$ cat src/rtl/pipe_stage_skid_pkg.sv
// Shared constants and state encoding for the skid-buffered pipeline register.
package pipe_stage_skid_pkg;

  localparam int unsigned INST_ADDR_BUS_W = 32;
  localparam int unsigned INST_BUS_W      = 32;

  localparam logic RST_ENABLE   = 1'b1;
  localparam logic FLUSH_ENABLE = 1'b1;

  typedef enum logic [1:0] {
    EMPTY = 2'b00,
    ONE   = 2'b01,
    TWO   = 2'b10
  } skid_state_t;

endpackage

$ cat src/rtl/pipe_stage_skid_sat_counter.sv
// Saturating up-counter with synchronous clear; holds at all-ones instead of wrapping.
module sat_counter #(
  parameter int unsigned WIDTH = 16
) (
  input  logic             clk,
  input  logic             clr,
  input  logic             inc,
  output logic [WIDTH-1:0] cnt
);

  always_ff @(posedge clk) begin
    if (clr) begin
      cnt <= '0;
    end else if (inc && (cnt != '1)) begin
      cnt <= cnt + WIDTH'(1);
    end
  end

endmodule

$ cat src/rtl/pipe_stage_skid.sv
// Inter-stage pipeline register: main + skid slot, registered up_ready, synchronous flush
// and a saturating back-pressure counter.
module pipe_stage_skid
  import pipe_stage_skid_pkg::*;
#(
  parameter int unsigned PC_W     = INST_ADDR_BUS_W,
  parameter int unsigned DATA_W   = INST_BUS_W,
  parameter int unsigned CNT_W    = 16,
  parameter bit          ZERO_BUB = 1'b1
) (
  input  logic              clk,
  input  logic              rst,
  input  logic              flush,
  input  logic              up_valid,
  output logic              up_ready,
  input  logic [PC_W-1:0]   up_pc,
  input  logic [DATA_W-1:0] up_inst,
  output logic              dn_valid,
  input  logic              dn_ready,
  output logic [PC_W-1:0]   dn_pc,
  output logic [DATA_W-1:0] dn_inst,
  output logic [CNT_W-1:0]  stall_cnt
);

  skid_state_t       state;
  logic              rst_act;
  logic              flush_act;
  logic              up_fire;
  logic              dn_fire;
  logic              up_ready_q;
  logic              dn_valid_q;
  logic [PC_W-1:0]   main_pc;
  logic [DATA_W-1:0] main_inst;
  logic [PC_W-1:0]   skid_pc;
  logic [DATA_W-1:0] skid_inst;

  assign rst_act   = (rst == RST_ENABLE);
  assign flush_act = (flush == FLUSH_ENABLE);
  assign up_fire   = up_valid & up_ready_q;
  assign dn_fire   = dn_valid_q & dn_ready;

  // up_ready/dn_valid are registered alongside the state so neither has a
  // combinational path from the handshake inputs.
  always_ff @(posedge clk) begin
    if (rst_act) begin
      state      <= EMPTY;
      up_ready_q <= 1'b1;
      dn_valid_q <= 1'b0;
      main_pc    <= '0;
      main_inst  <= '0;
      skid_pc    <= '0;
      skid_inst  <= '0;
    end else if (flush_act) begin
      state      <= EMPTY;
      up_ready_q <= 1'b1;
      dn_valid_q <= 1'b0;
    end else begin
      case (state)
        EMPTY: begin
          if (up_fire) begin
            state      <= ONE;
            dn_valid_q <= 1'b1;
            main_pc    <= up_pc;
            main_inst  <= up_inst;
          end
        end
        ONE: begin
          if (up_fire && !dn_fire) begin
            state      <= TWO;
            up_ready_q <= 1'b0;
            skid_pc    <= up_pc;
            skid_inst  <= up_inst;
          end else if (up_fire && dn_fire) begin
            main_pc   <= up_pc;
            main_inst <= up_inst;
          end else if (dn_fire) begin
            state      <= EMPTY;
            dn_valid_q <= 1'b0;
          end
        end
        TWO: begin
          if (dn_fire) begin
            state      <= ONE;
            up_ready_q <= 1'b1;
            main_pc    <= skid_pc;
            main_inst  <= skid_inst;
          end
        end
        default: begin
          state      <= EMPTY;
          up_ready_q <= 1'b1;
          dn_valid_q <= 1'b0;
        end
      endcase
    end
  end

  assign up_ready = up_ready_q;
  assign dn_valid = dn_valid_q;

  generate
    if (ZERO_BUB) begin : g_zero_bubble
      assign dn_pc   = dn_valid_q ? main_pc   : '0;
      assign dn_inst = dn_valid_q ? main_inst : '0;
    end else begin : g_hold_bubble
      assign dn_pc   = main_pc;
      assign dn_inst = main_inst;
    end
  endgenerate

  sat_counter #(
    .WIDTH (CNT_W)
  ) u_stall_cnt (
    .clk (clk),
    .clr (rst_act),
    .inc (dn_valid_q & ~dn_ready),
    .cnt (stall_cnt)
  );

endmodule
$ cat config.mk
export PLATFORM = ihp-sg13g2
export DESIGN_NAME = pipe_stage_skid
export DESIGN_NICKNAME = d
export VERILOG_FILES = /design/src/rtl/pipe_stage_skid_pkg.sv /design/src/rtl/pipe_stage_skid_sat_counter.sv /design/src/rtl/pipe_stage_skid.sv
export SDC_FILE = /design/constraint.sdc
export NUM_CORES = 1
export LEC_CHECK = 0
export ABC_AREA = 0
export BUFFER_PORTS_ARGS = -buffer_cell sg13g2_buf_2
export CORE_UTILIZATION = 30
export CTS_CLUSTER_SIZE = 8
export DETAILED_ROUTE_END_ITERATION = 10
export GPL_ROUTABILITY_DRIVEN = 1
export SLEW_MARGIN = 20
export SYNTH_ARGS = -nofsm -noshare
export SYNTH_HDL_FRONTEND = slang
export SYNTH_SLANG_ARGS = --single-unit
$ cat constraint.sdc
create_clock -name clk -period 1 [get_ports clk]
set_input_delay 0.1 -clock clk [delete_from_list [all_inputs] [get_ports clk]]
set_output_delay 0.1 -clock clk [all_outputs]
set_load 0.01 [all_outputs]
==> results of run 1 <==
==> worst reg2reg max path, stage delays in order, from the launching register on <==
cell and delay [ps]:
dfrbpq_2 190, buf_2 100, nand2_2 80, a21o_1 140, a21o_2 160, buf_8 100
buf_4 100, a221oi_1 160
==> registers in the layout, indices dropped and copies added (netlist names) <==
name and flops:
dn_valid 1, main_inst 32, main_pc 32, skid_inst 32, skid_pc 32, state 2, u_stall_cnt.cnt 16, up_ready 1
==> worst max path at each step <==
| stage | startpoint | to | slack (ps) | depth (start not counted) |
|---|---|---|---|---|
| after CTS | dn_valid$_SDFFE_PP0P_ | dn_inst[10] | -190 | 7 |
| after global routing | dn_valid$_SDFFE_PP0P_ | dn_inst[8] | -240 | 7 |
| after detailed placement | state[1]$_SDFFE_PP0P_ | main_inst[23]$_SDFFE_PP0P_ | -170 | 6 |
| final | dn_valid$_SDFFE_PP0P_ | main_inst[23]$_SDFFE_PP0P_ | -180 | 7 |
| after floorplan | dn_valid$_SDFFE_PP0P_ | u_stall_cnt.cnt[10]$_SDFFE_PP0P_ | -120 | 7 |
| after global placement | state[0]$_SDFFE_PP0P_ | main_pc[19]$_SDFFE_PP0P_ | -120 | 6 |
==> layer usage <==
layer	global-route usage [%]	part of all wire (%)	vias to the layer above
Metal1	-	-	3904
Metal2	17.9	56	3168
Metal3	10.8	42	96
Metal4	0	1.7	0
Metal5	0	0	-
==> cell families after synthesis <==
kind of cell	Yosys count	share of synthesized area [%]
simple gates	325	18.1
compound gates	156	12.8
flops	148	51.7
buf+inv	143	8.74
mux	67	8.66
other cells	1	0.0517
==> layout make-up <==
type	instances	area share [%]
Clock inverter	12	0.303
Tie cell	148	4.98
Multi-Input combinational cell	548	27.5
Sequential cell	148	33.7
Timing Repair Buffer	416	24.7
Inverter	70	1.83
Clock buffer	50	7.01
==> placed cells by master (no fill, tap or decap), types with 2 or more instances in the layout <==
master         synthesis  final
a21o_1                 6      5
a21oi_1               78     65
a21oi_2                0     13
a221oi_1              66     66
and2_1                 3      3
and3_1                 3      3
and4_1                 4      3
buf_1                 33    103
buf_16                 0     33
buf_2                 17    177
buf_4                 10     17
buf_8                 13     71
dfrbpq_1             148    142
dfrbpq_2               0      6
dlygate4sd3_1          0     65
inv_1                 70     81
mux2_1                67     67
nand2_1              135    133
nand2_2                1      3
nand2b_1               4      3
nand3_1                5      5
nand3b_1               2      2
nand4_1                4      4
nor2_1               138     73
nor2_2                 0     65
nor2b_1                9      7
nor2b_2                0      2
nor3_1                 8      3
nor3_2                 1      6
nor4_2                 1      2
o21ai_1                6      6
or2_1                  2      2
or4_1                  2      2
tiehi                  1    148
==> repair_timing <==
item	CTS	global route
hold endpoints to repair	65	0
setup endpoints to repair	198	209
pin swaps	65	24
gates resized for setup	134	34
hold buffers	65	0
setup buffers	18	15
==> where the power goes <==
group          switching [µW]  internal (µW)
logic                     646            718
registers                37.2           8290
clock network            2170           4790
==> through the flow <==
stage	power [µW]	area (µm²)	setup TNS (ps)	instances
2_1_floorplan	8980	15300	-3830	987
3_3_place_gp	9380	17600	-7980	1233
3_5_place_dp	9400	17600	-12540	1233
4_1_cts	16700	21300	-24740	1378
5_1_grt	17200	21600	-37580	1392
6_report	16600	21600	-22580	1392
==> flow_summary.json, run 1 <==
{
  "whs_ps": 32.2,
  "drc": 0,
  "synth_top_area_share_pct": 51.7,
  "path_buf_inv": 3,
  "netlist_area_mm2": 0.0140,
  "clk_pin_slew_worst_paths_ps": 30,
  "hp-start": "dn_ready",
  "synth_warnings": 1,
  "io_buffers": 150,
  "overflow": 0,
  "taps": 0,
  "worstHoldPathType": "input port to flop",
  "worst_ep_arrival_time_ps": 1400,
  "failed_checks": "max-fanout violations, negative setup slack",
  "path_cells": "buf_2 -> nand2_2 -> a21o_1 -> a21o_2 -> buf_8 -> buf_4 -> a221oi_1",
  "synth_area_leaders": "dfrbpq_1, mux2_1, nor2_1",
  "cts_buffers": 49,
  "postLayoutCoreUtil_pct": 47.1,
  "timing.rr.start": "dn_valid$_SDFFE_PP0P_",
  "cts_tree": "done",
  "rows": 56,
  "cpPeakStageDelay_ps": 190,
  "seq_area_mm2": 0.00726,
  "worstSetupEndpointType": "flop",
  "fin_ws_ps": -179,
  "finalHoldViolCount": 0,
  "crit_family": "compound AO/OA/AOI/OAI gates",
  "hold_end": "state[1]$_SDFFE_PP0P_",
  "worstSkewPairLatency_ps": 370,
  "synth.most_common_cell": "dfrbpq_1",
  "die_width_um": 251,
  "start_kind": "flop",
  "die-height_um": 251,
  "vias": 7168,
  "ios": 151,
  "dr.pass1.iters": 4,
  "worst_slew_pin_slew_ps": 176,
  "grt_max_degree": 17,
  "cellPowerDensity_mw_per_mm2": 772,
  "drive_above_1_share_pct": 28.7,
  "initial_core_util_pct": 30.7,
  "antenna_found_initial": 0,
  "via_per_inst": 5.15,
  "place_hpwl_mm": 24.8,
  "cp_max_fo": 8,
  "multi_input_area_mm2": 0.00593,
  "grtUsageTotal_pct": 7.02,
  "cts_root_buf": "buf_8",
  "fill_cells": 2670,
  "max_freq_mhz": 848,
  "synth-seq-cells": 148,
  "setup_viol": 208,
  "wl_metal3_mm": 14.1,
  "area_growth_pct": 53.6,
  "num-nets-final": 1450,
  "slew_violations": 0,
  "core_mm2": 0.0457,
  "rsz0062_at_grt": "true",
  "r2r_slack_ps": -180,
  "r2r.worst_path.cells": 7,
  "ant_nets": 0,
  "finalCriticalPeriod_ps": 1180,
  "diodes": 0,
  "yosys.area.top_type": "dfrbpq_1",
  "drv_fanout": 1,
  "clock_path_buffers": 3,
  "ys_types": 30,
  "synth_seq_area_share_pct": 51.7,
  "critPathSlowestCell": "dfrbpq_2",
  "peakVddDrop_v": 0.0125,
  "reg2reg_to": "main_inst[23]$_SDFFE_PP0P_",
  "finClkSkew_ps": 7.25,
  "dp_slack_ps": -170,
  "clkSinkCount": 148,
  "crit_type": "flop to flop",
  "grt_pass1_vias": 7512,
  "wirelength_mm": 33.5,
  "outcome": "complete, but fails checks",
  "hold_path_depth": 3,
  "initialDrtViolationCount": 391,
  "maxCapViolations": 0,
  "power_leakage_uw": 1.67,
  "wl_metal4_um": 572,
  "cts.htree.levels": 5,
  "synthTopCellsByCount": "dfrbpq_1, nor2_1, nand2_1",
  "wl_metal2_mm": 18.7,
  "gp_congestion": 0.492,
  "post_drt_wl_per_cell_um": 24.0,
  "synth_cells": 840,
  "synth_ff_type": "dfrbpq_1",
  "cp.required_ps": 1220,
  "grt_pass1_wl_mm": 51.3,
  "die_area_mm2": 0.0632,
  "synth_area_per_cell_um2": 16.7,
  "finalCritPeriodShare_pct": 118,
  "slew_headroom_pct": 93.0
}
(Power assumes the default switching activity.)
==> run 2: changes to the inputs <==
==> constraint.sdc (replaced) <==
create_clock -name clk -period 1.31 [get_ports clk]
set_input_delay 0.131 -clock clk [delete_from_list [all_inputs] [get_ports clk]]
set_output_delay 0.131 -clock clk [all_outputs]
set_load 0.01 [all_outputs]
==> run 2 against run 1 <==
  * The run ends with max-fanout violations unresolved
  * Global-route usage down 0.32 points
  * Clock power shrank 24%
  * Non-clock buffer count fell by 71
  * Critical endpoint is now skid_pc[3]$_SDFFE_PP0P_
  * Sequential cell count did not move
  * Setup slack better by 260 ps
==> flow_summary.json, run 2 (same netlist as run 1, synthesis figures left out) <==
{
  "cts.htree.levels": 5,
  "maxCapViolations": 0,
  "worst_slew_pin_slew_ps": 315,
  "cpPeakStageDelay_ps": 230,
  "ant_nets": 0,
  "crit_family": "buffers and inverters",
  "cts_root_buf": "buf_8",
  "overflow": 0,
  "postLayoutCoreUtil_pct": 42.9,
  "drv_fanout": 1,
  "wirelength_mm": 31.8,
  "worstHoldPathType": "input port to flop",
  "switching_power_uw": 2120,
  "worstSetupEndpointType": "flop",
  "finClkSkew_ps": 12.8,
  "path_cells": "buf_2 -> nand2_2 -> buf_1 -> and4_2 -> buf_8 -> buf_1 -> nand2_1 -> a21oi_1",
  "diodes": 0,
  "via_per_inst": 5.21,
  "grt.metal3_usage_pct": 10.8,
  "worst_ep_arrival_time_ps": 1480,
  "sw_frac_of_total_pct": 16.9,
  "p_int_uw": 10400,
  "grt_max_degree": 17,
  "cellPowerDensity_mw_per_mm2": 637,
  "p_comb_share_pct": 6.8,
  "die-height_um": 251,
  "placed_cell_area_mm2": 0.0167,
  "power_frac_seq_pct": 50.8,
  "drive_above_1_share_pct": 20.8,
  "finalCriticalPeriod_ps": 1230,
  "grt_pass1_wl_mm": 49.1,
  "peakVddDrop_v": 0.0343,
  "cp.required_ps": 1550,
  "final_cell_mix": "buf_2, tiehi, dfrbpq_1",
  "use_metal4_pct": 0.0412,
  "clock_path_buffers": 3,
  "outcome": "complete, but fails checks",
  "cts_tree": "done",
  "slew_headroom_pct": 87.4,
  "io_buffers": 150,
  "grt_pass1_vias": 7235,
  "num-nets-final": 1379,
  "top_usage_layer": "Metal2",
  "setup_viol": 0,
  "antenna_found_initial": 0,
  "finalHoldViolCount": 0,
  "cp_max_fo": 8,
  "finalCritPeriodShare_pct": 94.1,
  "wl_metal2_mm": 17.5,
  "slew_violations": 0,
  "failed_checks": "max-fanout violations",
  "gp_congestion": 0.531,
  "power_leakage_uw": 1.75,
  "place_hpwl_mm": 24.2,
  "design_area_mm2": 0.0196,
  "clk_pin_slew_worst_paths_ps": 30,
  "area_growth_pct": 39.8,
  "initial_core_util_pct": 30.7,
  "rows": 56,
  "critPathSlowestCell": "and4_2",
  "use_metal2_pct": 16.5,
  "final_common_cell": "buf_2",
  "vias": 6882,
  "wl_metal3_mm": 13.9,
  "core_mm2": 0.0457,
  "dr.pass1.iters": 4,
  "clock_power_share_pct": 42.4,
  "drc": 0,
  "die_width_um": 251,
  "crit_top_cell": "buf_1",
  "ios": 151,
  "die_area_mm2": 0.0632,
  "grtUsageTotal_pct": 6.70,
  "initialDrtViolationCount": 284,
  "start_kind": "flop",
  "cts_buffers": 49,
  "worstSkewPairLatency_ps": 380,
  "path_buf_inv": 4,
  "rsz0062_at_grt": "true",
  "taps": 0,
  "crit_type": "flop to flop",
  "clkSinkCount": 148,
  "post_drt_wl_per_cell_um": 24.1,
  "r2r_slack_ps": 80,
  "wl_metal4_um": 377,
  "max_freq_mhz": 812
}
run 2: cell count changes in the layout (fill, tap and decap cells not counted), sizes merged:
cell / before / now
buf: 401 / 328
dlygate4sd3: 65 / 66
run 2: layer usage:
| metal | up-vias | part of all wire (%) |
|---|---|---|
| Metal1 | 3769 | - |
| Metal2 | 3043 | 55 |
| Metal3 | 70 | 44 |
| Metal4 | 0 | 1.2 |
| Metal5 | - | 0 |
run 2: power groups by stage:
stage / Sequential, µW / Combinational (µW) / Clock (µW)
CTS: 6360 / 817 / 5410
finish: 6360 / 847 / 5300
detailed placement: 6410 / 686 / 0
global placement: 6400 / 679 / 0
floorplan: 6400 / 433 / 0
global route: 6360 / 943 / 5640
run 2: path summary, 6_finish.rpt:
path	from	end	cells after the start
max reg2reg	dn_valid$_SDFFE_PP0P_	skid_pc[3]$_SDFFE_PP0P_	8
min	up_valid	up_ready$_SDFFE_PP1P_	3
max	dn_valid$_SDFFE_PP0P_	skid_pc[3]$_SDFFE_PP0P_	8
min reg2reg	skid_pc[13]$_SDFFE_PP0P_	skid_pc[13]$_SDFFE_PP0P_	2
run 2: area by class of cell:
class,instances,area (µm²)
clock buffers,49,1500
clock inverters,12,65.3
fillers,2792,26100
inverters,70,383
multi-input cells,548,5620
flip-flops and latches,148,7250
tie cells,148,1070
repair buffers,345,3730
run 2: repair_timing:
item                                   4_1_cts  5_1_grt
gates resized for setup                     11       50
hold buffers                                65        1
pin swaps                                    0        1
setup endpoints to repair                   62      157
setup buffers                                1        6
endpoints found under the hold margin       65        1
run 2: tightest hold or removal path: cells and delay by family:
family / cells / cell delay [ps]
buffers and inverters: 1 / 80
AND/OR/NAND/NOR: 1 / 50
AO/OA/AOI/OAI: 1 / 100
run 2: stage by stage:
stage          TNS [ps]  hold WS, ps  setup slack (ps)  total power [µW]  instances
2_1_floorplan         0          218               152              6830        987
3_3_place_gp          0          282              15.6              7080       1186
3_5_place_dp      -4.23          286             -4.23              7090       1186
4_1_cts               0         6.49              4.53             12600       1313
5_1_grt           -29.2         19.1             -22.2             12900       1320
6_report              0         45.4              77.7             12500       1320
==> run 3: changes to the inputs <==
==> constraint.sdc (replaced) <==
create_clock -name clk -period 1.45 [get_ports clk]
set_input_delay 0.145 -clock clk [delete_from_list [all_inputs] [get_ports clk]]
set_output_delay 0.145 -clock clk [all_outputs]
set_load 0.01 [all_outputs]
==> run 3 against run 2 <==
  * The run still ends with max-fanout violations unresolved
  * First-iteration DRC count up 32%
  * Clock-buffer cell count unchanged
  * Setup slack gained 46 ps
  * Cell count is 0.98% lower
  * Clock skew shrank 5.7 ps
  * Global-route usage fell by 0.14 points
  * Die area unchanged
  * Combinational power fell by 14%
  * Critical path type unchanged
  * Highest routed layer unchanged
==> flow_summary.json, run 3 (same netlist as run 1, synthesis figures left out) <==
{
  "wl_metal2_mm": 17.1,
  "place_hpwl_mm": 23.9,
  "maxCapViolations": 0,
  "finalHoldViolCount": 0,
  "outcome": "complete, but fails checks",
  "ant_nets": 0,
  "clock_path_buffers": 3,
  "r2r_slack_ps": 120,
  "highest_layer": "Metal4",
  "setup_viol": 0,
  "core_mm2": 0.0457,
  "failed_checks": "max-fanout violations",
  "antenna_found_initial": 0,
  "grtUsageTotal_pct": 6.56,
  "io_buffers": 150,
  "post_drt_wl_per_cell_um": 23.8,
  "cts_root_buf": "buf_8",
  "seq_area_mm2": 0.00725,
  "grt_pass1_wl_mm": 48.4,
  "fill_cells": 2811,
  "cpPeakStageDelay_ps": 340,
  "num-nets-final": 1366,
  "finalSetupTns_ps": 0,
  "wl_metal3_mm": 13.6,
  "start_kind": "flop",
  "worstSkewPairLatency_ps": 370,
  "slew_violations": 0,
  "wirelength_mm": 31.1,
  "timing.rr.start": "state[0]$_SDFFE_PP0P_",
  "grt_max_degree": 17,
  "clk_pin_slew_worst_paths_ps": 30,
  "diodes": 0,
  "crit_path_end": "skid_inst[15]$_SDFFE_PP0P_",
  "cts.htree.levels": 5,
  "worst_ep_arrival_time_ps": 1570,
  "cts_tree": "done",
  "path_buf_inv": 2,
  "finalCriticalPeriod_ps": 1330,
  "finClkSkew_ps": 7.10,
  "cellPowerDensity_mw_per_mm2": 583,
  "drc": 0,
  "initialDrtViolationCount": 376,
  "ios": 151,
  "crit_family": "simple AND/OR/NAND/NOR gates",
  "die_area_mm2": 0.0632,
  "clkSinkCount": 148,
  "r2r.worst_path.cells": 6,
  "die_width_um": 251,
  "rsz0062_at_grt": "false",
  "cp.required_ps": 1690,
  "slew_headroom_pct": 86.5,
  "final_common_cell": "buf_2",
  "design_area_mm2": 0.0193,
  "cts_buffers": 49,
  "final_cell_mix": "buf_2, tiehi, dfrbpq_1",
  "multi_input_area_mm2": 0.00556,
  "die-height_um": 251,
  "area_growth_pct": 37.4,
  "hold_path_depth": 3,
  "initial_core_util_pct": 30.7,
  "cp_max_fo": 7,
  "placed_cell_area_mm2": 0.0166,
  "max_freq_mhz": 754,
  "critPathSlowestCell": "nand4_1",
  "crit_type": "flop to flop",
  "finalCritPeriodShare_pct": 91.5,
  "worstSetupEndpointType": "flop",
  "power_leakage_uw": 1.76,
  "wl_metal4_um": 341,
  "rows": 56,
  "cp-startpoint": "state[0]$_SDFFE_PP0P_",
  "via_per_inst": 5.18,
  "overflow": 0,
  "taps": 0,
  "grt_pass1_vias": 7215,
  "worstHoldPathType": "input port to flop",
  "peakVddDrop_v": 0.0181,
  "gp_congestion": 0.528,
  "vias": 6774,
  "drv_fanout": 1,
  "path_depth": 6,
  "path_cells": "nor2b_1 -> nand4_1 -> buf_4 -> buf_1 -> nand2_1 -> a21oi_1",
  "dr.pass1.iters": 4,
  "worst_slew_pin_slew_ps": 339,
  "reg2reg_to": "skid_inst[15]$_SDFFE_PP0P_",
  "drive_above_1_share_pct": 18.0
}
==> run 3: routing by layer <==
metal	GRT usage, %	up-vias
Metal1	-	3735
Metal2	16.1	2978
Metal3	10.6	61
Metal4	0.110	0
Metal5	0	-
==> run 3: per-stage QoR <==
step                std cells  utilization (%)  power, µW  worst slack, ps  hold slack (ps)
global placement         1182             36.4       6390              179              283
CTS                      1307             42.1      11300             28.7             37.2
finish                   1307             42.2      11200              123             56.2
global route             1307             42.2      11600             8.78             45.6
floorplan                 987                -       6170              292              232
detailed placement       1182             36.4       6400              152              288
==> run 3: timing repair <==
item,4_1_cts,5_1_grt
gates resized for setup,2,6
hold buffers,65,0
hold endpoints to repair,65,0
endpoints found under the setup margin,46,22
setup buffers,0,0
==> run 3: worst min path at each step <==
stage,startpoint,to,slack [ps]
after floorplan,dn_ready,state[1]$_SDFFE_PP0P_,230
after global placement,skid_inst[10]$_SDFFE_PP0P_,skid_inst[10]$_SDFFE_PP0P_,280
after detailed placement,skid_inst[4]$_SDFFE_PP0P_,skid_inst[4]$_SDFFE_PP0P_,290
after CTS,up_valid,up_ready$_SDFFE_PP1P_,40
after global routing,up_valid,up_ready$_SDFFE_PP1P_,50
final,up_valid,up_ready$_SDFFE_PP1P_,60
==> run 3: final cells by class <==
class | count | share of cell area, %
clock buffer | 49 | 7.80
clock inverter | 12 | 0.339
inverter | 70 | 1.98
multi-input combinational | 548 | 28.8
sequential | 148 | 37.6
tie | 148 | 5.57
timing repair buffer | 332 | 17.9
==> run 3: worst register-to-register path, stage delays in order (launching register included) <==
cell and delay (ps):
dfrbpq_1 230, nor2b_1 210, nand4_1 340, buf_4 190
buf_1 120, nand2_1 60, a21oi_1 60
==> run 3: power by group <==
part | internal [µW] | switching, µW | total, µW
Combinational | 343 | 383 | 726
Sequential | 5710 | 28.8 | 5740
Clock | 3290 | 1470 | 4770
